<file path="src/rtl/ctrl_sequencer_pkg.sv">
// Shared types and constants for the fetch/decode/execute controller.
package ctrl_pkg;

    typedef enum logic [2:0] {
        INIT    = 3'd0,
        FETCH_L = 3'd1,
        FETCH_H = 3'd2,
        EXEC1   = 3'd3,
        EXEC2   = 3'd4,
        HALT    = 3'd5
    } state_t;

    localparam logic [3:0] OPC_LD   = 4'h0;
    localparam logic [3:0] OPC_ST   = 4'h1;
    localparam logic [3:0] OPC_MOVI = 4'h2;
    localparam logic [3:0] OPC_INC  = 4'h3;
    localparam logic [3:0] OPC_DEC  = 4'h4;
    localparam logic [3:0] OPC_CLR  = 4'h5;
    localparam logic [3:0] OPC_BRA  = 4'h6;
    localparam logic [3:0] OPC_ADD  = 4'h7;
    localparam logic [3:0] OPC_HALT = 4'hF;

    localparam logic [3:0] ALU_PASS_A = 4'b0000;
    localparam logic [3:0] ALU_ADD    = 4'b0100;

    localparam logic [1:0] FS_CLR  = 2'b00;
    localparam logic [1:0] FS_LOAD = 2'b01;
    localparam logic [1:0] FS_DEC  = 2'b10;
    localparam logic [1:0] FS_INC  = 2'b11;

    localparam logic [1:0] SRC_ALU  = 2'b00;
    localparam logic [1:0] SRC_MEM  = 2'b01;
    localparam logic [1:0] SRC_IR   = 2'b10;
    localparam logic [1:0] SRC_ARFA = 2'b11;

    // ARF enables and output selects
    localparam logic [3:0] ARF_EN_AR  = 4'b1000;
    localparam logic [3:0] ARF_EN_PC  = 4'b0001;
    localparam logic [1:0] ARF_SEL_AR = 2'b00;
    localparam logic [1:0] ARF_SEL_PC = 2'b11;

    // Full control word driven onto the datapath
    typedef struct packed {
        logic [1:0] outasel;
        logic [1:0] outbsel;
        logic [1:0] funsel_IR;
        logic [1:0] funsel_arf;
        logic [1:0] funsel_rf;
        logic [3:0] funsel_alu;
        logic [3:0] regsel_rf;
        logic [3:0] rf_tsel;
        logic [3:0] regsel_arf;
        logic       wrMEM;
        logic       csMEM;
        logic       IR_enable;
        logic       IR_lh;
        logic [1:0] MUXSelA;
        logic [1:0] MUXSelB;
        logic       MUXSelC;
        logic [2:0] rf_o1sel;
        logic [2:0] rf_o2sel;
    } ctrl_t;

    // Idle control word: memory deselected, nothing enabled
    function automatic ctrl_t idle_ctrl();
        ctrl_t c;
        c       = '0;
        c.csMEM = 1'b1;
        return c;
    endfunction

    // R1..R4 enable mask, R1 on bit 3
    function automatic logic [3:0] rf_onehot(input logic [1:0] r);
        return 4'b1000 >> r;
    endfunction

    function automatic logic is_two_exec(input logic [3:0] opc);
        return (opc == OPC_LD) || (opc == OPC_ST);
    endfunction

    function automatic logic is_legal(input logic [3:0] opc);
        return (opc <= OPC_ADD) || (opc == OPC_HALT);
    endfunction

endpackage

</file>
<file path="src/rtl/ctrl_sequencer_decode.sv">
// Combinational decode of (state, IR) into the datapath control word.
module ctrl_decode
    import ctrl_pkg::*;
#(
    parameter int CLEAR_RF = 1
) (
    input  state_t      state,
    input  logic [15:0] ir,
    output ctrl_t       ctrl
);

    logic [3:0] opc;
    logic [1:0] rx;
    logic [1:0] ry;

    assign opc = ir[15:12];
    assign rx  = ir[11:10];
    assign ry  = ir[9:8];

    // Control word per state; HALT opcode and undefined opcodes stay idle
    always_comb begin
        ctrl = idle_ctrl();
        case (state)
            INIT: begin
                ctrl.funsel_arf = FS_CLR;
                ctrl.regsel_arf = ARF_EN_PC;
                ctrl.IR_enable  = 1'b1;
                ctrl.funsel_IR  = FS_CLR;
                if (CLEAR_RF != 0) begin
                    ctrl.funsel_rf = FS_CLR;
                    ctrl.regsel_rf = '1;
                    ctrl.rf_tsel   = '1;
                end
            end
            FETCH_L, FETCH_H: begin
                ctrl.outbsel    = ARF_SEL_PC;
                ctrl.csMEM      = 1'b0;
                ctrl.IR_enable  = 1'b1;
                ctrl.funsel_IR  = FS_LOAD;
                ctrl.IR_lh      = (state == FETCH_H);
                ctrl.funsel_arf = FS_INC;
                ctrl.regsel_arf = ARF_EN_PC;
            end
            EXEC1: begin
                case (opc)
                    OPC_LD, OPC_ST: begin
                        ctrl.MUXSelB    = SRC_IR;
                        ctrl.regsel_arf = ARF_EN_AR;
                        ctrl.funsel_arf = FS_LOAD;
                    end
                    OPC_MOVI: begin
                        ctrl.MUXSelA   = SRC_IR;
                        ctrl.funsel_rf = FS_LOAD;
                        ctrl.regsel_rf = rf_onehot(rx);
                    end
                    OPC_INC: begin
                        ctrl.funsel_rf = FS_INC;
                        ctrl.regsel_rf = rf_onehot(rx);
                    end
                    OPC_DEC: begin
                        ctrl.funsel_rf = FS_DEC;
                        ctrl.regsel_rf = rf_onehot(rx);
                    end
                    OPC_CLR: begin
                        ctrl.funsel_rf = FS_CLR;
                        ctrl.regsel_rf = rf_onehot(rx);
                    end
                    OPC_BRA: begin
                        ctrl.MUXSelB    = SRC_IR;
                        ctrl.regsel_arf = ARF_EN_PC;
                        ctrl.funsel_arf = FS_LOAD;
                    end
                    OPC_ADD: begin
                        ctrl.rf_o1sel   = {1'b1, rx};
                        ctrl.rf_o2sel   = {1'b1, ry};
                        ctrl.MUXSelC    = 1'b0;
                        ctrl.funsel_alu = ALU_ADD;
                        ctrl.MUXSelA    = SRC_ALU;
                        ctrl.funsel_rf  = FS_LOAD;
                        ctrl.regsel_rf  = rf_onehot(rx);
                    end
                    default: ;
                endcase
            end
            EXEC2: begin
                case (opc)
                    OPC_LD: begin
                        ctrl.outbsel   = ARF_SEL_AR;
                        ctrl.csMEM     = 1'b0;
                        ctrl.MUXSelA   = SRC_MEM;
                        ctrl.funsel_rf = FS_LOAD;
                        ctrl.regsel_rf = rf_onehot(rx);
                    end
                    OPC_ST: begin
                        ctrl.outbsel    = ARF_SEL_AR;
                        ctrl.csMEM      = 1'b0;
                        ctrl.wrMEM      = 1'b1;
                        ctrl.MUXSelC    = 1'b0;
                        ctrl.rf_o1sel   = {1'b1, rx};
                        ctrl.funsel_alu = ALU_PASS_A;
                    end
                    default: ;
                endcase
            end
            default: ;
        endcase
    end

endmodule

</file>
<file path="src/rtl/ctrl_sequencer.sv">
// Hardwired fetch/decode/execute controller: state register, next-state
// logic and reset-gated drive of the decoded control word.
module ctrl_sequencer
    import ctrl_pkg::*;
#(
    parameter int CLEAR_RF        = 1,
    parameter int HALT_ON_ILLEGAL = 0
) (
    input  logic        clock,
    input  logic        reset,
    input  logic [15:0] IR_out,
    output logic [1:0]  outasel,
    output logic [1:0]  outbsel,
    output logic [1:0]  funsel_IR,
    output logic [1:0]  funsel_arf,
    output logic [1:0]  funsel_rf,
    output logic [3:0]  funsel_alu,
    output logic [3:0]  regsel_rf,
    output logic [3:0]  rf_tsel,
    output logic [3:0]  regsel_arf,
    output logic        wrMEM,
    output logic        csMEM,
    output logic        IR_enable,
    output logic        IR_lh,
    output logic [1:0]  MUXSelA,
    output logic [1:0]  MUXSelB,
    output logic        MUXSelC,
    output logic [2:0]  rf_o1sel,
    output logic [2:0]  rf_o2sel,
    output logic        halted,
    output logic [2:0]  state_o
);

    state_t     state_q;
    state_t     state_d;
    ctrl_t      dec;
    ctrl_t      drv;
    logic [3:0] opc;

    assign opc = IR_out[15:12];

    ctrl_decode #(
        .CLEAR_RF(CLEAR_RF)
    ) u_decode (
        .state(state_q),
        .ir   (IR_out),
        .ctrl (dec)
    );

    // State register with synchronous reset
    always_ff @(posedge clock) begin
        if (reset) state_q <= INIT;
        else       state_q <= state_d;
    end

    // Next-state sequencing; HALT is left only through reset
    always_comb begin
        state_d = state_q;
        case (state_q)
            INIT:    state_d = FETCH_L;
            FETCH_L: state_d = FETCH_H;
            FETCH_H: state_d = EXEC1;
            EXEC1: begin
                if (opc == OPC_HALT || (!is_legal(opc) && HALT_ON_ILLEGAL != 0))
                    state_d = HALT;
                else if (is_two_exec(opc))
                    state_d = EXEC2;
                else
                    state_d = FETCH_L;
            end
            EXEC2:   state_d = FETCH_L;
            HALT:    state_d = HALT;
            default: state_d = INIT;
        endcase
    end

    // Reset forces idle so an abandoned instruction cannot write in the reset cycle
    always_comb begin
        drv = reset ? idle_ctrl() : dec;
    end

    assign outasel    = drv.outasel;
    assign outbsel    = drv.outbsel;
    assign funsel_IR  = drv.funsel_IR;
    assign funsel_arf = drv.funsel_arf;
    assign funsel_rf  = drv.funsel_rf;
    assign funsel_alu = drv.funsel_alu;
    assign regsel_rf  = drv.regsel_rf;
    assign rf_tsel    = drv.rf_tsel;
    assign regsel_arf = drv.regsel_arf;
    assign wrMEM      = drv.wrMEM;
    assign csMEM      = drv.csMEM;
    assign IR_enable  = drv.IR_enable;
    assign IR_lh      = drv.IR_lh;
    assign MUXSelA    = drv.MUXSelA;
    assign MUXSelB    = drv.MUXSelB;
    assign MUXSelC    = drv.MUXSelC;
    assign rf_o1sel   = drv.rf_o1sel;
    assign rf_o2sel   = drv.rf_o2sel;
    assign halted     = (state_q == HALT);
    assign state_o    = state_q;

endmodule
</file>
<file path="config.mk">
export PLATFORM = asap7
export DESIGN_NAME = ctrl_sequencer
export DESIGN_NICKNAME = d
export VERILOG_FILES = /design/src/rtl/ctrl_sequencer_pkg.sv /design/src/rtl/ctrl_sequencer_decode.sv /design/src/rtl/ctrl_sequencer.sv
export SDC_FILE = /design/constraint.sdc
export NUM_CORES = 1
export LEC_CHECK = 0
export BUFFER_PORTS_ARGS = -buffer_cell BUFx2_ASAP7_75t_R
export CORE_ASPECT_RATIO = 1.25
export CORE_MARGIN = 1.5
export CORE_UTILIZATION = 30
export CORNER = TC
export CTS_CLUSTER_DIAMETER = 8
export DETAILED_ROUTE_END_ITERATION = 10
export PLACE_DENSITY = 0.63
export SYNTH_ARGS = -nofsm -noshare
export SYNTH_HDL_FRONTEND = slang
export SYNTH_SLANG_ARGS = --single-unit
</file>
<file path="constraint.sdc">
# times in ps, capacitances in fF
create_clock -name clock -period 660 [get_ports clock]
set_clock_uncertainty 5 [all_clocks]
set_input_delay 99 -clock clock [delete_from_list [all_inputs] [get_ports clock]]
set_output_delay 99 -clock clock [all_outputs]
set_load 1 [all_outputs]
</file>
* Yosys cells after proc, flatten, opt, wreduce, memory -nomap -nowiden
Index checks and enable logic that the tools add are counted.
Word-level totals: logic and storage cells 58, register bits after elaboration 3, bits of input ports 18, output and inout port bits 45
Cells by class: multiplexer cells 33, reduce and logical (&&, ||, !) cells 10, shift operators 1, equality and inequality tests 13
Operators by type and width (count):
- two-way mux 39 bit | 1
- == test 4 x 3 -> 1 bit (second input constant) | 4
- two-way mux 4 bit | 4
- one-hot mux 4 bit (2 select lines) | 2
- two-way mux 3 bit | 5
- one-hot mux 3 bit (5 select lines) | 1
- one-hot mux 2 bit (2 select lines) | 3
- one-hot mux 4 bit (3 select lines) | 1
- == test 4 x 2 -> 1 bit (second input constant) | 2
- two-way mux 1 bit | 8
- two-way mux 2 bit | 4
- OR reduction 2 bit | 4
- == test 3 x 2 -> 1 bit (second input constant) | 2
- == test 3 bit (second input constant) | 2
- two-way mux 6 bit | 1
- one-hot mux 2 bit (3 select lines) | 1
- one-hot mux 3 bit (2 select lines) | 1
- OR reduction 3 bit | 2
- OR reduction 5 bit | 1
- == test 4 x 1 -> 1 bit (second input constant) | 1
- == test 4 bit (second input constant) | 1
- zero test 4 bit | 1
- right shift 4 x 2 -> 4 bit (first input constant) | 1
- == test 3 x 1 -> 1 bit (second input constant) | 1
- other kinds (3) | 3

* Depth between registers and ports, before layout
Gate-level depths: netlist of the first run.
word-level depth 5, gate-level depth with buffers 6, gate-level depth less buffers 4

* By module
From an unflattened synthesis of the first run, not the netlist that was laid out.
Second synthesis, totals: cells, all modules 134, area, all modules 12.874 sq um
Modules (own cells, without submodules):
- ctrl_decode | sequential area each 0.000 sq um, times used 1, cells each 72, area an instance 6.663 sq um
- ctrl_sequencer | sequential area each 0.875 sq um, times used 1, cells each 62, area an instance 6.211 sq um

* Worst setup path before layout of the first run
OpenSTA, ideal clock, no wires.
path type input to output, start input IR_out[13], end output regsel_rf[0], setup slack 307.9 ps, arrival time 248.1 ps, cell stages on the path 5, required time 556.0 ps, path buffers 1, path through BUFx6f > OR4x1 > OR4x1 > AO21x1 > NAND3x1
Between the ends: word-level cells in the longest chain between the ends 5, elaborated cells on any way between the ends 11, classes of those cells 5 x eq/ne; 4 x mux; 2 x reduce/logical
Ends and longest elaborated chain:
- from (decl) | RTL line ctrl_sequencer.sv:11 | input logic [15:0] IR_out,
- == test 4 x 2 -> 1 bit or == test 4 x 3 -> 1 bit (tied branches) | RTL line ctrl_sequencer_decode.sv:45 | case (opc)
- OR reduction 5 bit (no line)
- two-way mux 4 bit
- one-hot mux 4 bit (3 select lines) * | RTL line ctrl_sequencer_decode.sv:23 | case (state)
- two-way mux 39 bit * | RTL line ctrl_sequencer.sv:79 | drv = reset ? idle_ctrl() : dec;
- to (decl) | RTL line ctrl_sequencer.sv:18 | output logic [3:0] regsel_rf,
Every way passes the cells marked *; elsewhere a longest branch is shown, timed or not.

* Worst setup path after layout of the first run
start input reset, end output rf_o1sel[1]
Between the ends: word-level cells in the longest chain between the ends 1
Ends and longest elaborated chain:
- from (decl) | RTL line ctrl_sequencer.sv:10 | input logic reset,
- two-way mux 39 bit | RTL line ctrl_sequencer.sv:79
- to (decl) | RTL line ctrl_sequencer.sv:28 | output logic [2:0] rf_o1sel,
No other way between the ends.

==> results of run 1 <==
-- worst max path at each step --
| stage | depth (start not counted) | start | end | slack (ps) |
|---|---|---|---|---|
| global route | 6 | reset | rf_o1sel[1] | 261 |
| finish | 6 | reset | rf_o1sel[1] | 269 |
| CTS | 6 | IR_out[13] | regsel_rf[1] | 267 |
| global placement | 6 | IR_out[13] | regsel_rf[3] | 270 |
| floorplan | 5 | IR_out[13] | regsel_rf[0] | 308 |
| detailed placement | 6 | IR_out[13] | regsel_rf[1] | 268 |
-- cell families after synthesis --
| group | Yosys count |
|---|---|
| and+or+nand+nor | 46 |
| other | 1 |
| xor gates and xnor gates | 1 |
| DFF | 3 |
| buffers and inverters | 36 |
| AOI/OAI and AO/OA | 15 |
-- layout make-up --
type,instances,area (µm²),share of cell area [%]
tie,10,0.437,3.33
sequential,3,0.875,6.66
clock buffer,4,0.292,2.22
tap,46,1.34,10.2
timing repair buffer,44,3.21,24.4
multi-input combinational,62,6.40,48.7
inverter,12,0.583,4.44
-- Yosys cell counts (all sizes together) --
cell	n
AND2	5
AND3	13
AND4	4
AND5	1
AO21	7
AO211	1
AO32	1
AOI21	1
BUF	24
DFFHQN	3
INV	12
NAND2	2
NAND3	4
NOR2	1
NOR3	1
OA21	2
OA211	3
OR2	3
OR3	8
OR4	3
OR5	1
TIELO	1
XOR2	1
-- layer usage --
layer  vias up  GRT usage (%)
M5           0           1.94
M3          63           9.65
M2         470           7.20
M1         391              -
M7           -              0
M4          33           1.65
M6           0              0
-- where the power goes --
group | internal (W) | switching [W]
Sequential | 0.00000616 | 0.00000121
Clock | 0.00000603 | 0.00000267
Combinational | 0.00000808 | 0.00000859
Total | 0.0000203 | 0.0000125
-- layout by cell type, fill, tap and decap left out --
cell type / count
AND2x2: 5
AND3x1: 13
AND4x1: 1
AND4x2: 3
AND5x1: 1
AO211x2: 1
AO21x1: 7
AO32x1: 1
AOI21x1: 1
BUFx2: 48
DFFHQNx1: 3
INVx1: 9
INVx2: 2
INVx3: 1
NAND2x1: 2
NAND3x1: 4
NOR2x1: 1
NOR3x1: 1
OA211x2: 3
OA21x2: 2
OR2x2: 3
OR3x1: 8
OR4x1: 3
OR5x2: 1
TIELOx1: 10
XOR2x2: 1
-- worst register-to-register path, stage delays in order, from the launching register on --
cell and delay [ps]:
DFFHQNx1 78, INVx2 26, OA211x2 42, AO21x1 23, AND3x1 17
-- metrics by stage --
stage,utilization (%),area [µm²],instances
after floorplan,-,10.3,111
after global placement,40.3,12.8,177
after detailed placement,40.3,12.8,177
after CTS,41.2,13.1,181
after global routing,41.2,13.1,181
final,41.2,13.1,181
==> flow_summary.toml, run 1 <==
[run_status]
status = "finished clean"

[logic_synthesis]
synth_adder_area_share_pct = 0
ys_seq_area_share_pct = 8.81
synth-simple-area-share_pct = 46.4
synthXorXnorAreaFrac_pct = 1.62
synth_seq_cells = 3
synthTopCellsByArea = "BUFx2 14%, AND3x1 11%, DFFHQNx1 8.8%, OR3x1 7.0%, NAND3x1 6.5%"
yosys.area.top_type = "BUFx2"
netlist.area_leader.share_pct = 14.0
syn_area_um2 = 9.93
synth_comb_area_leader = "simple AND/OR/NAND/NOR gates"
synth_compound_area_share_pct = 16.4
yosys_warnings = 1
ys_types = 29
post_synth.cell_area_avg_um2 = 0.0973
synthCells = 102

[grt]
grt_overflow = 0
track_usage_pct = 4.25
grt_pass1_wl_um = 431
grt_start_max_net_pins = 11
grt_pass1_vias = 949

[placement]
gp_congestion = 0.472
io_buffers = 44
pre_cts_ws_ps = 268
place_hpwl_um = 246

[timing]
tns_ps = 0
hold_ws_ps = 82.1
timing.slew.headroom_pct = 73.6
setup_slack_ps = 269
final_hold_viol_count = 0
fin_crit_ps = 391
rsz0062_at_grt = "no"
period_share_pct = 59.3
finalSetupViolations = 0
drv_slew = 0
tightest_slew_ps = 84.5
max_freq_mhz = 2560

[setup_path]
worstPathRequired_ps = 556
crit_path_top_delay_cell = "AND3x1"
critPathMaxStageDelay_ps = 52
r2r_end = "state_o[2]"
r2r_start = "state_o[1]"
path_cells = "BUFx2 > INVx1 > AND3x1 > AO32x1 > AND2x2 > BUFx2"
rr_worst_depth = 4
critPathArrivalTime_ps = 287
path_class = "primary input to output pin"
start_kind = "primary input"
path_common_cell = "BUFx2"
crit_family = "simple AND/OR/NAND/NOR gates"
end_kind = "output pin"
cp_max_fo = 8
critical_path_buf_inv_count = 3
reg2reg_slack_ps = 465

[layout]
nNetsFinal = 154
largest_reg_flops = 3
syn_to_final_growth_pct = 32.3
fillers = 196
layout-drive-gt1-share_pct = 51.9
antenna_cells = 0

[cts]
cts_setup_buffers = 0
cts_resized = 0
cts.clk_slew.worst_paths_ps = 9
hold_buffers = 0
clockBufferDepth = 2
cts_tree = "built"
clock_latency_ps = 34
cts_inserted_buffers = 3
htree_levels = 1
cts-root-buf = "BUFx2"
cts_sinks = 3

[drt]
wl_m4_um = 25
routedWlPerCell_um = 1.56
top_layer = "M5"
vias = 957
remaining_drc_errors = 0
drt_iter0_drc = 13
vias_per_cell = 5.29
dr.pass1.iters = 3
detail-route-antenna-nets = 0
wl_m3_um = 143
routed_wl_um = 282
wl_m2_um = 91

[floorplanning]
die_h_um = 9.43
core_area_um2 = 31.9
die_area_um2 = 76.8
die_width_um = 8.15
ios = 63
rows = 23
initial_utilization_pct = 31.2

[run]
max_cap_violations = 0

[worst_hold_path]
hp-class = "flop to flop"
min_to = "state_o[1]"
whs_path_depth = 1
hp-start = "state_o[2]"

[power_and_ir_drop]
power_density_nw_per_um2 = 2490
power.leakage_nw = 11.5
power.total_w = 0.0000327
peakVddDrop_v = 0.00160
(Power assumes the default switching activity.)
==> run 2, diff against run 1 <==
--- a/config.mk
+++ b/config.mk
@@ -12,7 +12,7 @@
 export CORNER = TC
 export CTS_CLUSTER_DIAMETER = 8
 export DETAILED_ROUTE_END_ITERATION = 10
-export PLACE_DENSITY = 0.63
+export PLACE_DENSITY = 0.66
 export SYNTH_ARGS = -nofsm -noshare
 export SYNTH_HDL_FRONTEND = slang
 export SYNTH_SLANG_ARGS = --single-unit
==> constraint.sdc (replaced) <==
# times in ps, capacitances in fF
create_clock -name clock -period 350 [get_ports clock]
set_clock_uncertainty 5 [all_clocks]
set_input_delay 52.5 -clock clock [delete_from_list [all_inputs] [get_ports clock]]
set_output_delay 52.5 -clock clock [all_outputs]
set_load 1 [all_outputs]
==> flow_summary.toml, run 2 (synthesis gave the netlist of run 1 again) <==
[drt]
drt_iter0_drc = 41
routedWlPerCell_um = 1.52
vias = 957
routed_wl_um = 275
vias_per_cell = 5.29
detail-route-antenna-nets = 0
remaining_drc_errors = 0
dr.pass1.iters = 3

[run]
max_cap_violations = 0

[run_status]
status = "finished clean"

[grt]
track_usage_pct = 4.27
grt_pass1_vias = 898
grt_overflow = 0
grt_pass1_wl_um = 439
grt_start_max_net_pins = 11

[layout]
largest_reg_flops = 3
antenna_cells = 0
syn_to_final_growth_pct = 32.3
final_cell_mix = "48 x BUFx2, 13 x AND3x1, 10 x TIELOx1"
layout-drive-gt1-share_pct = 51.9
mostFrequentLayoutCell = "BUFx2"
fillers = 181
nNetsFinal = 154
fin_util_pct = 41.2

[timing]
timing.slew.headroom_pct = 74.0
final_hold_viol_count = 0
max_freq_mhz = 2960
tns_ps = 0
fin_crit_ps = 338
finalSetupViolations = 0
hold_ws_ps = 61.1
tightest_slew_ps = 83.4
period_share_pct = 96.5
drv_slew = 0
rsz0062_at_grt = "no"

[placement]
io_buffers = 44
place_hpwl_um = 240
gp_congestion = 0.469

[floorplanning]
initial_utilization_pct = 31.2
core_area_um2 = 31.9
die_width_um = 8.15
rows = 23
die_area_um2 = 76.8
ios = 63
die_h_um = 9.43

[worst_hold_path]
whs_path_depth = 4
hp-class = "primary input to flop"
min_to = "state_o[0]"
hp-start = "reset"

[setup_path]
critPathArrivalTime_ps = 280
rr_worst_depth = 4
path_cells = "OR2x2 > OR5x2 > AO21x1 > NAND3x1 > BUFx2"
crit_family = "simple AND/OR/NAND/NOR gates"
critical_path_buf_inv_count = 1
reg2reg_slack_ps = 156
start_kind = "flop"
cp_max_fo = 8
r2r_end = "state_o[2]"
worstPathRequired_ps = 293
end_kind = "output pin"
path_class = "flop to output pin"
r2r_start = "state_o[1]"
crit_path_top_delay_cell = "DFFHQNx1"
critPathMaxStageDelay_ps = 76

[cts]
cts_tree = "built"
cts.clk_slew.worst_paths_ps = 10
clock_latency_ps = 34
cts_setup_buffers = 0
hold_buffers = 0
htree_levels = 1
cts_sinks = 3
cts_resized = 0
cts-root-buf = "BUFx2"
clockBufferDepth = 2
cts_inserted_buffers = 3

[power_and_ir_drop]
peakVddDrop_v = 0.00392
power_density_nw_per_um2 = 4730
power.leakage_nw = 11.5
## run 2: cell counts in the layout (fill, tap and decap cells not counted)
No cell type changed its count.
## run 2: area by class of cell
type | count | area [µm²] | area share [%]
timing repair buffer | 44 | 3.21 | 24.4
clock buffer | 4 | 0.292 | 2.22
tap | 46 | 1.34 | 10.2
multi-input combinational | 62 | 6.40 | 48.7
sequential | 3 | 0.875 | 6.66
tie | 10 | 0.437 | 3.33
inverter | 12 | 0.583 | 4.44
## run 2: per-stage QoR
stage	worst slack, ps	std cells	area (µm²)	power [W]
after floorplan	84.8	111	10.3	0.0000396
after global placement	52.6	177	12.8	0.0000454
after detailed placement	50.2	177	12.8	0.0000457
after CTS	11.6	181	13.1	0.0000626
after global routing	4.96	181	13.1	0.0000654
final	12.2	181	13.1	0.0000621
## run 2: report_power, final
part           switching (W)   total, W  internal (W)
Combinational      0.0000161  0.0000313     0.0000152
Sequential        0.00000228  0.0000139     0.0000116
Clock             0.00000549  0.0000169     0.0000114
## run 2: layer usage
layer | part of all wire [%] | wire length (µm) | vias up | GRT usage (%)
M7 | 0 | 0 | - | 0
M6 | 0 | 0 | 0 | 0
M5 | 5.8 | 16 | 0 | 1.35
M4 | 11 | 30 | 34 | 1.70
M3 | 51 | 140 | 85 | 9.08
M2 | 32 | 88 | 447 | 8.41
M1 | - | - | 391 | -
## run 2: worst max path at each step
| stage | slack [ps] | cells after the start | endpoint | startpoint |
|---|---|---|---|---|
| floorplan | 85 | 4 | regsel_rf[0] | state_o[0] |
| global placement | 53 | 6 | regsel_rf[0] | IR_out[13] |
| detailed placement | 50 | 6 | regsel_rf[1] | IR_out[13] |
| CTS | 12 | 5 | regsel_rf[1] | state_o[1] |
| global route | 5 | 5 | regsel_rf[1] | state_o[1] |
| finish | 12 | 5 | regsel_rf[1] | state_o[1] |
## run 2: worst reg2reg max path, stage by stage (launching register included)
cell and delay, ps:
DFFHQNx1 78, INVx2 25, OA211x2 42, AO21x1 23, AND3x1 17
